$ cat config.mk
export PLATFORM = ihp-sg13g2
export DESIGN_NAME = sm_result_collector
export DESIGN_NICKNAME = d
export VERILOG_FILES = /design/src/rtl/sm_result_collector_pkg.sv /design/src/rtl/sm_res_fifo.sv /design/src/rtl/sm_result_collector.sv
export SDC_FILE = /design/constraint.sdc
export NUM_CORES = 1
export LEC_CHECK = 0
export ABC_AREA = 1
export BUFFER_PORTS_ARGS = -buffer_cell sg13g2_buf_2
export CORE_ASPECT_RATIO = 0.9
export CORE_MARGIN = 24
export CORE_UTILIZATION = 25
export DETAILED_ROUTE_END_ITERATION = 8
export PLACE_DENSITY = 0.4
export SLEW_MARGIN = 30
export SYNTH_ARGS = -nofsm -noshare
export SYNTH_HDL_FRONTEND = slang
export SYNTH_SLANG_ARGS = --single-unit
$ cat constraint.sdc
create_clock -name clk -period 3.32 [get_ports clk]
set_input_delay 0.166 -clock clk [delete_from_list [all_inputs] [get_ports clk]]
set_output_delay 0.166 -clock clk [all_outputs]
set_load 0.02 [all_outputs]
$ cat src/rtl/sm_result_collector_pkg.sv
// Shared definitions for the stack-machine result collector.
// Holds the field widths, the err_code constants, the FSM state encoding
// and the saturating counter helper. Optional macro: SM_RES_ERRCNT_EN.
package sm_result_collector_pkg;

    localparam int DATA_W  = 20;
    localparam int PC_W    = 10;
    localparam int ERR_W   = 3;
    localparam int CNT_W   = 10;
    localparam int ENTRY_W = DATA_W + ERR_W + PC_W;

    localparam logic [CNT_W-1:0] CNT_MAX = 10'd1023;

    localparam logic [ERR_W-1:0] ERR_NONE  = 3'b000;
    localparam logic [ERR_W-1:0] ERR_FULL  = 3'b001;
    localparam logic [ERR_W-1:0] ERR_UND   = 3'b010;
    localparam logic [ERR_W-1:0] ERR_EMPTY = 3'b100;

    typedef enum logic [1:0] {
        ST_IDLE    = 2'd0,
        ST_COLLECT = 2'd1,
        ST_DRAIN   = 2'd2,
        ST_DONE    = 2'd3
    } state_t;

    // Increment that sticks at CNT_MAX instead of wrapping.
    function automatic logic [CNT_W-1:0] sat_inc(input logic [CNT_W-1:0] v);
        return (v == CNT_MAX) ? v : v + 10'd1;
    endfunction

endpackage

$ cat src/rtl/sm_res_fifo.sv
// DEPTH-entry result FIFO with full/empty flags and simultaneous push/pop.
// A push into a full FIFO is accepted only when a pop happens on the same
// edge. The head is presented combinationally from storage and forced to
// zero while the FIFO is empty.
module sm_res_fifo
    import sm_result_collector_pkg::*;
#(
    parameter int DEPTH = 8
) (
    input  logic               clk,
    input  logic               rst,
    input  logic               push_i,
    input  logic [ENTRY_W-1:0] din_i,
    input  logic               pop_i,
    output logic [ENTRY_W-1:0] dout_o,
    output logic               full_o,
    output logic               empty_o
);

    localparam int AW = $clog2(DEPTH);

    logic [ENTRY_W-1:0] mem_q [DEPTH];
    logic [AW-1:0]      wr_ptr_q;
    logic [AW-1:0]      rd_ptr_q;
    logic [AW:0]        count_q;
    logic [AW:0]        count_d;
    logic               do_push;
    logic               do_pop;

    assign empty_o = (count_q == '0);
    assign full_o  = (count_q == (AW+1)'(DEPTH));
    assign do_pop  = pop_i && !empty_o;
    assign do_push = push_i && (!full_o || do_pop);
    assign dout_o  = empty_o ? '0 : mem_q[rd_ptr_q];

    // Next occupancy from the accepted push/pop pair.
    always_comb begin
        count_d = count_q;
        if (do_push && !do_pop) begin
            count_d = count_q + (AW+1)'(1);
        end else if (do_pop && !do_push) begin
            count_d = count_q - (AW+1)'(1);
        end
    end

    // Pointer and occupancy registers; reset empties the FIFO.
    always_ff @(posedge clk) begin
        if (rst) begin
            wr_ptr_q <= '0;
            rd_ptr_q <= '0;
            count_q  <= '0;
        end else begin
            if (do_push) begin
                wr_ptr_q <= wr_ptr_q + AW'(1);
            end
            if (do_pop) begin
                rd_ptr_q <= rd_ptr_q + AW'(1);
            end
            count_q <= count_d;
        end
    end

    // Entry storage; contents are don't-care once the pointers are reset.
    always_ff @(posedge clk) begin
        if (do_push) begin
            mem_q[wr_ptr_q] <= din_i;
        end
    end

endmodule

$ cat src/rtl/sm_result_collector.sv
// Stack-machine result collector: queues {data, err, pc} results in a FIFO,
// counts good and error results, flags dropped entries and reports done
// once the program has finished and every entry has been drained.
// Optional macro: SM_RES_ERRCNT_EN enables the per-class error counters.
//
// Downstream handshake: res_valid is high whenever the FIFO holds an entry;
// the head fields are stable while res_valid=1 and res_ready=0; an entry is
// consumed on every rising edge where res_valid=1 and res_ready=1.
module sm_result_collector
    import sm_result_collector_pkg::*;
#(
    parameter int DEPTH = 8
) (
    input  logic              clk,
    input  logic              rst,
    input  logic              d_valid,
    input  logic [DATA_W-1:0] out_data,
    input  logic [ERR_W-1:0]  err_code,
    input  logic [PC_W-1:0]   pc,
    input  logic              fin,
    output logic              res_valid,
    input  logic              res_ready,
    output logic [DATA_W-1:0] res_data,
    output logic [ERR_W-1:0]  res_err,
    output logic [PC_W-1:0]   res_pc,
    output logic [CNT_W-1:0]  n_ok,
    output logic [CNT_W-1:0]  n_err,
    output logic [CNT_W-1:0]  n_full,
    output logic [CNT_W-1:0]  n_und,
    output logic [CNT_W-1:0]  n_empty,
    output logic              overflow,
    output logic              done,
    output logic [1:0]        dbg_state_o
);

    state_t             state_q;
    logic               fifo_full;
    logic               fifo_empty;
    logic [ENTRY_W-1:0] fifo_dout;
    logic               accepting;
    logic               pop;
    logic               push_req;
    logic               push_ok;
    logic               drop;
    logic [CNT_W-1:0]   n_ok_q;
    logic [CNT_W-1:0]   n_err_q;
    logic               overflow_q;

    // Results are only taken before the program has finished.
    assign accepting = (state_q == ST_IDLE) || (state_q == ST_COLLECT);
    assign pop       = res_ready && !fifo_empty;
    assign push_req  = d_valid && accepting;
    assign push_ok   = push_req && (!fifo_full || pop);
    assign drop      = push_req && fifo_full && !pop;

    sm_res_fifo #(
        .DEPTH (DEPTH)
    ) u_fifo (
        .clk     (clk),
        .rst     (rst),
        .push_i  (push_ok),
        .din_i   ({out_data, err_code, pc}),
        .pop_i   (pop),
        .dout_o  (fifo_dout),
        .full_o  (fifo_full),
        .empty_o (fifo_empty)
    );

    // Program-phase FSM: collect until fin, then drain until the FIFO is empty.
    always_ff @(posedge clk) begin
        if (rst) begin
            state_q <= ST_IDLE;
        end else begin
            case (state_q)
                ST_IDLE:    if (d_valid || fin) state_q <= ST_COLLECT;
                ST_COLLECT: if (fin)            state_q <= ST_DRAIN;
                ST_DRAIN:   if (fifo_empty)     state_q <= ST_DONE;
                ST_DONE:    state_q <= ST_DONE;
                default:    state_q <= ST_IDLE;
            endcase
        end
    end

    // Good/error counters for accepted entries and the sticky drop flag.
    always_ff @(posedge clk) begin
        if (rst) begin
            n_ok_q     <= '0;
            n_err_q    <= '0;
            overflow_q <= 1'b0;
        end else begin
            if (push_ok) begin
                if (err_code == ERR_NONE) begin
                    n_ok_q <= sat_inc(n_ok_q);
                end else begin
                    n_err_q <= sat_inc(n_err_q);
                end
            end
            if (drop) begin
                overflow_q <= 1'b1;
            end
        end
    end

`ifdef SM_RES_ERRCNT_EN
    logic [CNT_W-1:0] n_full_q;
    logic [CNT_W-1:0] n_und_q;
    logic [CNT_W-1:0] n_empty_q;

    // Per-class error counters; codes outside the known set count nowhere here.
    always_ff @(posedge clk) begin
        if (rst) begin
            n_full_q  <= '0;
            n_und_q   <= '0;
            n_empty_q <= '0;
        end else if (push_ok) begin
            case (err_code)
                ERR_FULL:  n_full_q  <= sat_inc(n_full_q);
                ERR_UND:   n_und_q   <= sat_inc(n_und_q);
                ERR_EMPTY: n_empty_q <= sat_inc(n_empty_q);
                default:   ;
            endcase
        end
    end

    assign n_full  = n_full_q;
    assign n_und   = n_und_q;
    assign n_empty = n_empty_q;
`else
    assign n_full  = '0;
    assign n_und   = '0;
    assign n_empty = '0;
`endif

    assign res_valid   = !fifo_empty;
    assign res_data    = fifo_dout[ENTRY_W-1 -: DATA_W];
    assign res_err     = fifo_dout[PC_W +: ERR_W];
    assign res_pc      = fifo_dout[PC_W-1:0];
    assign n_ok        = n_ok_q;
    assign n_err       = n_err_q;
    assign overflow    = overflow_q;
    assign done        = (state_q == ST_DONE);
    assign dbg_state_o = state_q;

endmodule
Word level (Yosys, flattened, before mapping)
Memories as Yosys holds them, arrays and structs flattened. A register that Yosys moved wholly into a read port is not among the register bits.
Cells that the tools add are included.
{"block": "classes", "n_addsub": 6, "n_eq_ne": 9, "mux": 11, "n_bitwise": 3, "reduce_logical": 25}
{"cell": "2-to-1 mux 33 bit", "n": 1}
{"cell": "adder 10 x 1 -> 10 bit (second input constant)", "n": 2}
{"cell": "== test 10 bit (second input constant)", "n": 2}
{"cell": "logical AND 1 bit", "n": 9}
{"cell": "AND reduction 3 bit", "n": 3}
{"cell": "2-to-1 mux 4 bit", "n": 2}
{"cell": "case mux 2 bit (4 select lines)", "n": 1}
{"cell": "adder 3 x 1 -> 3 bit (second input constant)", "n": 2}
{"cell": "2-to-1 mux 2 bit", "n": 3}
{"cell": "2-to-1 mux 3 bit", "n": 2}
{"cell": "zero test 1 bit", "n": 5}
{"cell": "adder 4 x 1 -> 4 bit (second input constant)", "n": 1}
{"cell": "== test 2 bit (second input constant)", "n": 2}
{"cell": "== test 4 bit (second input constant)", "n": 1}
{"cell": "zero test 4 bit", "n": 1}
{"cell": "logical OR 1 bit", "n": 4}
{"cell": "inequality test 2 x 1 -> 1 bit (second input constant)", "n": 2}
{"cell": "subtractor 4 x 1 -> 4 bit (second input constant)", "n": 1}
{"cell": "zero test 3 bit", "n": 1}
{"cell": "inverter 1 bit", "n": 3}
{"cell": "== test 2 x 1 -> 1 bit (second input constant)", "n": 1}
{"cell": "zero test 2 bit", "n": 1}
{"cell": "2-to-1 mux 1 bit", "n": 2}
{"cell": "inequality test 2 bit (second input constant)", "n": 1}
{"cell": "nonzero test 2 bit", "n": 1}
{"block": "word_totals", "regBits": 33, "ram_bits": 264, "inputBits": 38, "wordCells": 62, "n_memories": 1}
{"memory": "u_fifo.mem_q", "words": 8, "width": 33, "rd": 1, "rd_ports_with_merged_regs": 1, "wr": 1, "line_no": "sm_res_fifo.sv:22", "text": "logic [ENTRY_W-1:0] mem_q [DEPTH];"}

Longest topological paths before layout
Gate-level depths: netlist (run 1).
{"block": "logic_depth", "depth_word": 10, "depth_mapped": 14, "ltp_nobuf": 13}

Hierarchy
Synthesis (run 1) repeated with hierarchy kept, for this count alone.
{"block": "hier_totals", "cells_unflattened": 1734, "area_unflattened_um2": 27296.4}
{"module": "sm_res_fifo", "instances": 1, "cells_per_inst": 1519, "area_each_um2": 24671.0, "seq_area_each_um2": 13569.9}
{"module": "sm_result_collector", "instances": 1, "cells_per_inst": 215, "area_each_um2": 2625.4, "seq_area_each_um2": 1126.7}

Worst setup path after synthesis (run 1)
No wires, ideal clock.
{"block": "synth_path", "path_type": "register to register", "start": "register n_ok_q[1] (netlist: n_ok[1])", "end": "register n_ok_q[2] (netlist: n_ok[2])", "setup_ps": 116, "arrival_ps": 1125, "t_required_ps": 3204, "slack_ps": 2079, "stages_incl_launch_ff": 12, "cell_sequence": "dfrbpq_1 > nand2_2 > nor2b_2 > nand2_2 > nor2_2 > nand2_2 > nor2b_2 > nand2_2 > nor2b_2 > a21oi_2 > a21oi_1 > and2_1"}
{"block": "synth_via", "elab_chain_len": 3, "elab_cells_between_ends": 4, "classes_between": "1 x add/sub; 1 x eq/ne; 1 x bitwise; 1 x reduce/logical"}
{"element": "from (decl)", "line_no": "sm_result_collector.sv:45", "text": "logic [CNT_W-1:0] n_ok_q;"}
{"element": "from (signal assigned)", "line_no": "sm_result_collector.sv:93", "text": "n_ok_q <= sat_inc(n_ok_q);"}
{"element": "parallel branches: the longest is 3 deep, another holds adder 10 x 1 -> 10 bit"}
Several ways; the timed one is not identified.
A chain may end at the register's enable or synchronous reset.

==> results by group, run 1 <==
Route
  – Avg WL per Cell: 26.20 microns
  – Total number of vias: 11,400
  – Initial DRC count: 312
  – Via density: 5.369
  – WL Metal2: 28.76 mm
  – Metal3 wire length: 26.77 mm
  – Antenna viol nets, final: 0
  – Post-Route WL: 55.62 mm
  – Max Used Layer: Metal4
  – Metal4 wire len: 87 microns
  – DRC Markers: 0
  – Drt first pass iters: 6

Setup path
  – CP max-delay cell: buf_1
  – FF-to-FF Start: u_fifo.count_q[0]
  – Startpoint Class: flop
  – Slowest stage delay, CP: 0.24 ns
  – Critical Path End Type: primary output
  – CP max FO: 8
  – Top cell family by delay on the critical path: buffers and inverters
  – WS Path Type: reg2out
  – CP required: 3.15 ns
  – Cell chain of the critical path: buf_1 -> buf_1 -> buf_1 -> buf_1 -> buf_1 -> mux2_1 -> a22oi_1 -> a21oi_1 -> buf_2
  – Most used cell, CP: buf_1
  – Worst path buffer plus inverter count: 6
  – CP arrival: 2.03 ns

Timing
  – Hold Violations, Final: 0
  – Tcrit/Tclk final: 66.24%
  – Count of final setup violators: 0
  – Minimum clock period: 2.199 ns
  – Final Slew Violations: 0
  – Final worst slack: 1.121 ns
  – Setup Total Neg Slack: 0 ns
  – Max-slew headroom: 77.22%
  – Clk_skew: 0.005913 ns
  – Slew of the pin with the lowest slew margin: 0.5711 ns
  – RSZ-0062 raised after global routing: false
  – Max-fanout violation count: 0
  – Max frequency: 454.7 MHz

Layout
  – Area Growth Syn to Fin: 21.46%
  – Share of layout cells above drive strength 1: 8.479%
  – Ant. Diodes: 0
  – Layout filler cell count: 6,918
  – Post-route insts no fill: 2,123
  – Finished Cell Area: 31,500 sq um
  – Final Net Count: 2,160

GRT
  – First-pass GRT wire length: 84.58 mm
  – Vias in the first global route: 12,290
  – Antenna violations before repair: 0
  – Largest net degree at the start of global routing: 9
  – GRT Util Overall: 5.281%
  – Congestion Overflow GR: 0

Placed design
  – Placed cell area: 29,230 sq um
  – Inst Count DP: 2,071
  – Port Buffers: 95
  – DP Worst Slack: 1.303 ns
  – Final HPWL DP: 42.11 mm
  – Final GP Congestion: 0.4824

Floorplanning
  – Tapcell Cnt: 0
  – Io pins: 126
  – DIE AREA: 137,000 sq um
  – Number of core rows: 80
  – Die W: 387.5 microns
  – Starting density of the core: 25.27%
  – Core area: 102,600 sq um
  – Die Y: 353.6 microns

Synthesis
  – Sequential area share after synthesis: 56.67%
  – Synth cell types: 30
  – Cell Area, Synth: 25,940 sq um
  – Mean Syn Cell Area: 15.93 sq um
  – Prevailing post-synth register cell: dfrbpq_1
  – Synth Register Bits: 300
  – Synthesized instance count: 1,628
  – Syn. warnings: 1

Job
  – Max-cap violations: 0

Clocking
  – CTS tree: built
  – Worst-Skew Late Latency: 0.28 ns
  – H-Tree Depth: 3
  – Cts bufs inserted: 47
  – Worst-path clk slew: 0.02 ns
  – Max clock buf depth: 3
  – Clk root buf: buf_16
  – PostCTS Resize Cnt: 0
  – Clock sinks: 300

Power and ir drop
  – Leak: 4.571 uW
  – Pwr dens: 359.5 nW/um^2
  – Peak VDD IR: 9219 uV

Min path
  – Worst hold path type: in2reg
  – Hold wc startpoint: d_valid

Status
  – Status: finished, final reports clean
-- worst reg2reg max path, delay by kind of cell, from the launching register on --
| kind | cells | stage delay, ns |
|---|---|---|
| flip-flops | 1 | 0.23 |
| AND/OR/NAND/NOR | 5 | 0.83 |
| buffers and inverters | 3 | 0.63 |
| AO/OA/AOI/OAI | 1 | 0.11 |
-- final cells by class --
type                       instances  area [sq um]  area share, %
sequential                       300         14700          46.66
multi-input combinational       1051          9366          29.73
clock buffer                      49          2223          7.056
tie                              330          2395          7.603
inverter                         132         722.1          2.292
clock inverter                     1         10.89        0.03456
timing repair buffer             260          2087          6.624
-- registers in the layout, indices dropped and copies added (netlist names), named ones only --
| register | count |
|---|---|
| u_fifo.rd_ptr_q | 3 |
| dbg_state_o | 2 |
| n_err | 10 |
| u_fifo.count_q | 4 |
| n_ok | 10 |
| u_fifo.mem_q | 264 |
| u_fifo.wr_ptr_q | 3 |
| overflow | 1 |
-- kinds of logic (layout without fill, tap and decap cells) --
group	after synthesis	after routing	share of synthesized area, %
xor+xnor	5	5	0.2799
flops	300	300	56.67
other cells	2	330	0.05597
compound gates	560	560	19.84
buf+inv	275	442	7.164
mux	33	33	2.309
simple gates	453	453	13.68
-- final timing paths --
kind | end | slack, ns | depth (start not counted)
setup / recovery | res_err[2] | 1.12 | 9
hold reg to reg | u_fifo.mem_q[5][3] | 0.28 | 2
setup reg to reg | u_fifo.mem_q[1][4] | 1.39 | 9
hold / removal | overflow | 0.19 | 4
-- power by group --
part,total (uW),switching (uW),internal [uW]
logic,1830,1160,673
registers,6190,251,5940
clock network,3300,1140,2150
total,11300,2560,8760
-- layout by cell type (no fill, tap or decap) --
cell type / Yosys / final
a21oi_1: 153 / 153
a21oi_2: 1 / 1
a22oi_1: 33 / 33
and2_1: 2 / 2
and3_1: 1 / 1
buf_1: 104 / 158
buf_16: 0 / 49
buf_2: 34 / 100
dfrbpq_1: 300 / 300
dlygate4sd3_1: 0 / 2
inv_1: 130 / 130
inv_2: 2 / 2
inv_4: 0 / 1
mux2_1: 33 / 33
nand2_1: 260 / 260
nand2_2: 10 / 10
nand2b_1: 35 / 35
nand2b_2: 2 / 2
nand3_1: 11 / 11
nand3b_1: 1 / 1
nand4_1: 2 / 2
nor2_1: 95 / 95
nor2_2: 9 / 9
nor2b_1: 6 / 6
nor2b_2: 5 / 5
nor3_1: 12 / 12
nor3_2: 1 / 1
nor4_1: 1 / 1
o21ai_1: 373 / 373
tiehi: 1 / 300
tielo: 1 / 30
xnor2_1: 5 / 5
-- through the flow --
| stage | hold WS (ns) | power [uW] | util [%] |
|---|---|---|---|
| 2_1_floorplan | 0.2563 | 7417 | - |
| 3_3_place_gp | 0.2763 | 8099 | 28.49 |
| 3_5_place_dp | 0.2787 | 8111 | 28.49 |
| 4_1_cts | 0.01211 | 11460 | 30.68 |
| 5_1_grt | 0.1275 | 11890 | 30.69 |
| 6_report | 0.1892 | 11320 | 30.69 |
-- synth_stat cells, types with 2 or more instances --
library cell,count,share of area [%]
a21oi_1,153,5.4
nand4_1,2,0.084
mux2_1,33,2.3
nand3_1,11,0.38
nand2_2,10,0.42
inv_1,130,2.7
a22oi_1,33,1.4
buf_2,34,1.2
nor2b_1,6,0.21
xnor2_1,5,0.28
and2_1,2,0.070
buf_4,5,0.28
nor2_2,9,0.38
buf_1,104,2.9
nand2b_1,35,1.2
dfrbpq_1,300,57
nor2_1,95,2.7
nor3_1,12,0.42
nand2b_2,2,0.11
o21ai_1,373,13
inv_2,2,0.056
nand2_1,260,7.3
nor2b_2,5,0.24
-- layer usage --
metal | global-route usage [%] | vias up
Metal1 | - | 6280
Metal2 | 11.59 | 5087
Metal3 | 9.666 | 31
Metal4 | 0 | 0
Metal5 | 0 | -
-- timing repair --
item,4_1_cts,5_1_grt
hold buffers,1,1
setup buffers,0,0
setup endpoints to repair,0,0
endpoints found under the hold margin,1,1
(Power assumes the default switching activity.)
==> inputs of run 2 (changes only) <==
--- a/config.mk
+++ b/config.mk
@@ -11,7 +11,7 @@
 export CORE_MARGIN = 24
 export CORE_UTILIZATION = 25
 export DETAILED_ROUTE_END_ITERATION = 8
-export PLACE_DENSITY = 0.4
+export PLACE_DENSITY = 0.42
 export SLEW_MARGIN = 30
 export SYNTH_ARGS = -nofsm -noshare
 export SYNTH_HDL_FRONTEND = slang
==> constraint.sdc (replaced) <==
create_clock -name clk -period 1.85 [get_ports clk]
set_input_delay 0.0925 -clock clk [delete_from_list [all_inputs] [get_ports clk]]
set_output_delay 0.0925 -clock clk [all_outputs]
set_load 0.02 [all_outputs]
==> run 2 against run 1 <==
Compared with the run above:
- sequential share of layout area shrank 0.59 points
- power grew 80%
- sequential power grew 79%
- via count grew 1.2%
- first-iteration DRC count grew 3.5%
- final area grew 1.3%
- largest power group unchanged
- highest routed layer unchanged
==> results by group, run 2 (same netlist as run 1, synthesis figures left out) <==
Route
  – Antenna viol nets, final: 0
  – Initial DRC count: 323
  – Drt first pass iters: 6
  – Via density: 5.362
  – Avg WL per Cell: 25.78 microns
  – DRC Markers: 0
  – Total number of vias: 11,540
  – Post-Route WL: 55.47 mm

GRT
  – GRT Util Overall: 5.247%
  – Vias in the first global route: 12,250
  – Congestion Overflow GR: 0
  – First-pass GRT wire length: 84.38 mm
  – Antenna violations before repair: 0
  – Largest net degree at the start of global routing: 9

Setup path
  – Cell chain of the critical path: nor2_2 -> nand2_1 -> buf_1 -> buf_1 -> o21ai_1 -> a21oi_1 -> buf_2
  – WS Path Type: reg2out
  – Most used cell, CP: buf_1
  – Worst path buffer plus inverter count: 3
  – Critical Path End Type: primary output
  – Top cell family by delay on the critical path: buffers and inverters
  – CP max FO: 8
  – Slowest stage delay, CP: 0.27 ns
  – Startpoint Class: flop
  – CP required: 1.76 ns
  – CP max-delay cell: buf_1
  – CP arrival: 1.55 ns

Timing
  – Max frequency: 609.4 MHz
  – Final Slew Violations: 0
  – Hold Violations, Final: 0
  – Clk_skew: 0.007491 ns
  – Count of final setup violators: 0
  – RSZ-0062 raised after global routing: true
  – Worst Hold Slack: 0.1158 ns
  – Tcrit/Tclk final: 88.70%
  – Setup Total Neg Slack: 0 ns
  – Slew of the pin with the lowest slew margin: 0.3123 ns
  – Max-slew headroom: 87.54%
  – Final worst slack: 0.2091 ns
  – Max-fanout violation count: 0
  – Minimum clock period: 1.641 ns

Status
  – Status: finished, final reports clean

Clocking
  – H-Tree Depth: 3
  – Worst-Skew Late Latency: 0.28 ns
  – Cts bufs inserted: 47
  – Worst-path clk slew: 0.02 ns
  – Total setup buffers inserted after CTS: 0
  – Clk root buf: buf_16
  – CTS tree: built
  – Max clock buf depth: 3
  – Clock sinks: 300

Layout
  – Finished Cell Area: 31,900 sq um
  – Utilization after layout: 31.09%
  – Most frequent cells in the layout: o21ai_1, dfrbpq_1, tiehi, nand2_1, buf_1
  – Largest Register: u_fifo.mem_q
  – Share of layout cells above drive strength 1: 9.944%
  – Max reg flops: 264
  – Layout filler cell count: 6,877
  – Final Net Count: 2,189
  – Area Growth Syn to Fin: 23.00%
  – Most common cell after layout, fill and taps aside: o21ai_1
  – Ant. Diodes: 0

Placed design
  – DP Worst Slack: 0.2113 ns
  – Final HPWL DP: 42.33 mm
  – Final GP Congestion: 0.4888
  – Port Buffers: 95
  – Placed cell area: 29,600 sq um

Floorplanning
  – Number of core rows: 80
  – Core area: 102,600 sq um
  – Tapcell Cnt: 0
  – Die Y: 353.6 microns
  – Io pins: 126
  – Starting density of the core: 25.27%
  – Die W: 387.5 microns
  – DIE AREA: 137,000 sq um

Power and ir drop
  – Peak VDD IR: 11,160 uV
  – Leak: 4.559 uW
  – Pwr dens: 637.8 nW/um^2

Job
  – Max-cap violations: 0

Min path
  – Worst hold path type: in2reg
run 2: cell count changes in the layout (fill, tap and decap cells not counted), sizes merged:
cell	change
buf	+29
run 2: through the flow:
step	std cells	total power (uW)
floorplan	1956	13310
global placement	2100	14570
detailed placement	2100	14600
CTS	2152	20570
global route	2152	21310
finish	2152	20350
run 2: routing by layer:
layer	global-route usage (%)	vias up	wire (microns)
Metal2	11.48	5139	28110
Metal1	-	6336	-
Metal3	9.630	63	26990
Metal5	0	-	0
Metal4	0	0	370
run 2: timing repair:
action,4_1_cts,5_1_grt
hold buffers,2,0
hold endpoints to repair,3,0
pin swaps,0,0
resized for setup,3,14
endpoints found under the setup margin,5,26
run 2: where the power goes:
group	switching [uW]	internal (uW)	total [uW]
sequential	457	10700	11100
clock	2030	3860	5890
combinational	2070	1270	3340
run 2: worst paths after layout:
check                                    startpoint                   to  slack [ns]  cells past startpoint
worst max-delay path              u_fifo.count_q[0]            res_pc[3]        0.21                      7
worst min register to register  u_fifo.mem_q[5][14]  u_fifo.mem_q[5][14]        0.28                      2
worst max register to register    u_fifo.count_q[0]  u_fifo.mem_q[6][32]        0.24                      8
worst min-delay path                            fin       dbg_state_o[0]        0.12                      4
run 2: final cells by class:
class	instances	area (sq um)	area share, %
Multi-Input combinational cell	1051	9366	29.36
Clock inverter	1	10.89	0.03413
Inverter	132	727.6	2.281
Tie cell	330	2395	7.508
Clock buffer	49	2223	6.967
Timing Repair Buffer	289	2482	7.781
Sequential cell	300	14700	46.07
run 2: tightest hold or removal path, cell delays in order:
cell and delay [ns]:
buf_2 0.06, nand2_1 0.05, o21ai_1 0.06, a21oi_1 0.06
==> inputs of run 3 (changes only) <==
--- a/config.mk
+++ b/config.mk
@@ -15,4 +15,5 @@
 export SLEW_MARGIN = 30
 export SYNTH_ARGS = -nofsm -noshare
 export SYNTH_HDL_FRONTEND = slang
+export SYNTH_HIERARCHICAL = 1
 export SYNTH_SLANG_ARGS = --single-unit
==> run 3 against run 2 <==
Compared with the run above:
- flip-flop and latch count unchanged
- count of clock-buffer cells in the layout unchanged
- maximum frequency decreased by 8.7%
- combinational power increased by 47%
- non-clock buffer count increased by 32
- largest cell class unchanged
==> results by group, run 3 <==
Timing
  – Max frequency: 556.4 MHz
  – RSZ-0062 raised after global routing: true
  – Setup Total Neg Slack: 0 ns
  – Worst Hold Slack: 0.05165 ns
  – Hold Violations, Final: 0
  – Tcrit/Tclk final: 97.16%
  – Minimum clock period: 1.797 ns
  – Max-fanout violation count: 0
  – Max-slew headroom: 87.34%
  – Final Slew Violations: 0
  – Count of final setup violators: 0
  – Slew of the pin with the lowest slew margin: 0.3173 ns
  – Clk_skew: 0.004607 ns

Power and ir drop
  – Leak: 4.808 uW
  – Peak VDD IR: 15,420 uV
  – Pwr dens: 677.4 nW/um^2
  – Power consumption: 22,460 uW

Min path
  – Worst hold path type: in2reg

Synthesis
  – Post-synth top area cell: dfrbpq_1
  – Prevailing post-synth register cell: dfrbpq_1
  – Synthesized instance count: 1,734
  – Post-synth top cells: nand2_1, dfrbpq_1, o21ai_1, inv_1, a21oi_1
  – Syn. warnings: 4
  – Sequential area share after synthesis: 53.84%
  – Synth Register Bits: 300
  – Most common cell in the synthesized netlist: nand2_1
  – Synth top area share: 53.84%
  – Main area contributors after synthesis: dfrbpq_1, o21ai_1, nand2_1
  – Synth cell types: 27
  – Mean Syn Cell Area: 15.74 sq um
  – Cell Area, Synth: 27,300 sq um

Layout
  – Share of layout cells above drive strength 1: 11.72%
  – Ant. Diodes: 0
  – Max reg flops: 264
  – Most common cell after layout, fill and taps aside: nand2_1
  – Post-route insts no fill: 2,261
  – Most frequent cells in the layout: nand2_1, tiehi, dfrbpq_1, o21ai_1, inv_1
  – Largest Register: u_fifo/mem_q
  – Final Net Count: 2,298
  – Area Growth Syn to Fin: 21.46%

Placed design
  – Final GP Congestion: 0.4825
  – Inst Count DP: 2,176
  – Port Buffers: 95
  – Final HPWL DP: 44.23 mm

Route
  – Total number of vias: 11,860
  – Drt first pass iters: 4
  – Avg WL per Cell: 25.78 microns
  – Metal3 wire length: 28.84 mm
  – Metal4 wire len: 374 microns
  – Post-Route WL: 58.29 mm
  – Via density: 5.244
  – Max Used Layer: Metal5
  – Antenna viol nets, final: 0
  – DRC Markers: 0
  – WL Metal2: 29.07 mm
  – Initial DRC count: 457

Setup path
  – Crit. path cell count: 23
  – CP max FO: 4
  – R2r setup slk: 0.05 ns
  – Most used cell, CP: buf_1
  – Slowest stage delay, CP: 0.20 ns
  – CP startpoint: u_fifo/count_q[1]
  – FF-to-FF Start: u_fifo/count_q[1]
  – Startpoint Class: flop
  – Reg2reg path depth: 23
  – Worst Setup EP: overflow
  – WS Path Type: reg2reg
  – Reg-to-reg endpoint: overflow
  – Cell chain of the critical path: nor2_2 -> nand2_2 -> inv_4 -> o21ai_1 -> buf_1 -> buf_1 -> buf_1 -> buf_1 -> buf_1 -> buf_1 -> buf_1 -> buf_1 -> buf_1 -> buf_1 -> buf_1 -> buf_1 -> buf_1 -> buf_1 -> buf_1 -> buf_1 -> inv_1 -> a21oi_1 -> nor2_1
  – Worst path buffer plus inverter count: 18
  – CP required: 2.00 ns
  – Top cell family by delay on the critical path: buffers and inverters
  – CP max-delay cell: dfrbpq_2
  – Critical Path End Type: flop
  – CP arrival: 1.95 ns

GRT
  – Congestion Overflow GR: 0
  – Largest net degree at the start of global routing: 9
  – Vias in the first global route: 12,500
  – First-pass GRT wire length: 87.34 mm
  – Antenna violations before repair: 0
  – GRT Util Overall: 5.210%

Clocking
  – Worst-path clk slew: 0.02 ns
  – CTS tree: built
  – Worst-Skew Late Latency: 0.28 ns
  – Max clock buf depth: 3
  – Clock sinks: 300
  – Cts bufs inserted: 47
  – Clk root buf: buf_16
  – H-Tree Depth: 3

Floorplanning
  – Tapcell Cnt: 0
  – Die Y: 361.5 microns
  – Die W: 396.3 microns
  – Number of core rows: 82
  – Core area: 107,900 sq um
  – DIE AREA: 143,300 sq um
  – Io pins: 126
  – Starting density of the core: 25.31%

Job
  – Max-cap violations: 0

Status
  – Status: finished, final reports clean
## run 3: stage by stage
stage	setup slack, ns	util [%]	instance area (sq um)
final	0.05257	30.74	33160
after global routing	-0.08382	30.74	33160
after CTS	0.004821	30.35	32740
after detailed placement	-0.1172	28.15	30370
after global placement	-0.01543	28.14	30360
after floorplan	0.1829	-	29670
## run 3: cells by family after synthesis
kind of cell | count (synthesis) | share of synthesized area [%]
and+or+nand+nor | 453 | 12.91
buffers and inverters | 421 | 11.52
AOI/OAI and AO/OA | 488 | 17.10
muxes | 66 | 4.387
xor gates and xnor gates | 3 | 0.1595
other | 3 | 0.07976
DFF | 300 | 53.84
## run 3: worst min path at each step
| stage | depth (start not counted) | endpoint | startpoint |
|---|---|---|---|
| floorplan | 1 | dbg_state_o[1] | rst |
| global placement | 3 | dbg_state_o[1] | fin |
| detailed placement | 1 | u_fifo/rd_ptr_q[2] | u_fifo/rd_ptr_q[2] |
| CTS | 3 | u_fifo/mem_q[3][30] | out_data[17] |
| global route | 3 | u_fifo/mem_q[6][17] | out_data[4] |
| finish | 3 | u_fifo/mem_q[6][14] | out_data[1] |
## run 3: worst register-to-register path: cells and delay by family, from the launching register on
family,cells,stage delay (ns)
compound gates,2,0.12
buf+inv,18,1.10
flops,1,0.20
simple gates,3,0.24
## run 3: cell type report
cell class	count	area (sq um)
Multi-Input combinational cell	1010	9453
Clock inverter	1	10.89
Clock buffer	49	2223
Tie cell	330	2395
Fill cell	7280	74710
Timing Repair Buffer	321	2983
Sequential cell	300	14700
Inverter	250	1388
## run 3: per-layer routing
metal	track usage, %	up-vias
Metal1	-	6568
Metal3	9.603	66
Metal4	0	2
Metal5	0	-
Metal2	11.36	5221
## run 3: report_power, final
part / total [uW] / switching (uW) / internal, uW
registers: 11600 / 408 / 11200
logic: 4920 / 3050 / 1880
clock network: 5900 / 2040 / 3860
total: 22500 / 5490 / 17000
## run 3: what timing repair did
action,in CTS,in global routing
setup buffers,1,28
endpoints found under the hold margin,7,1
pin swaps,1,8
hold buffers,5,1
setup endpoints to repair,38,224
resized for setup,9,56
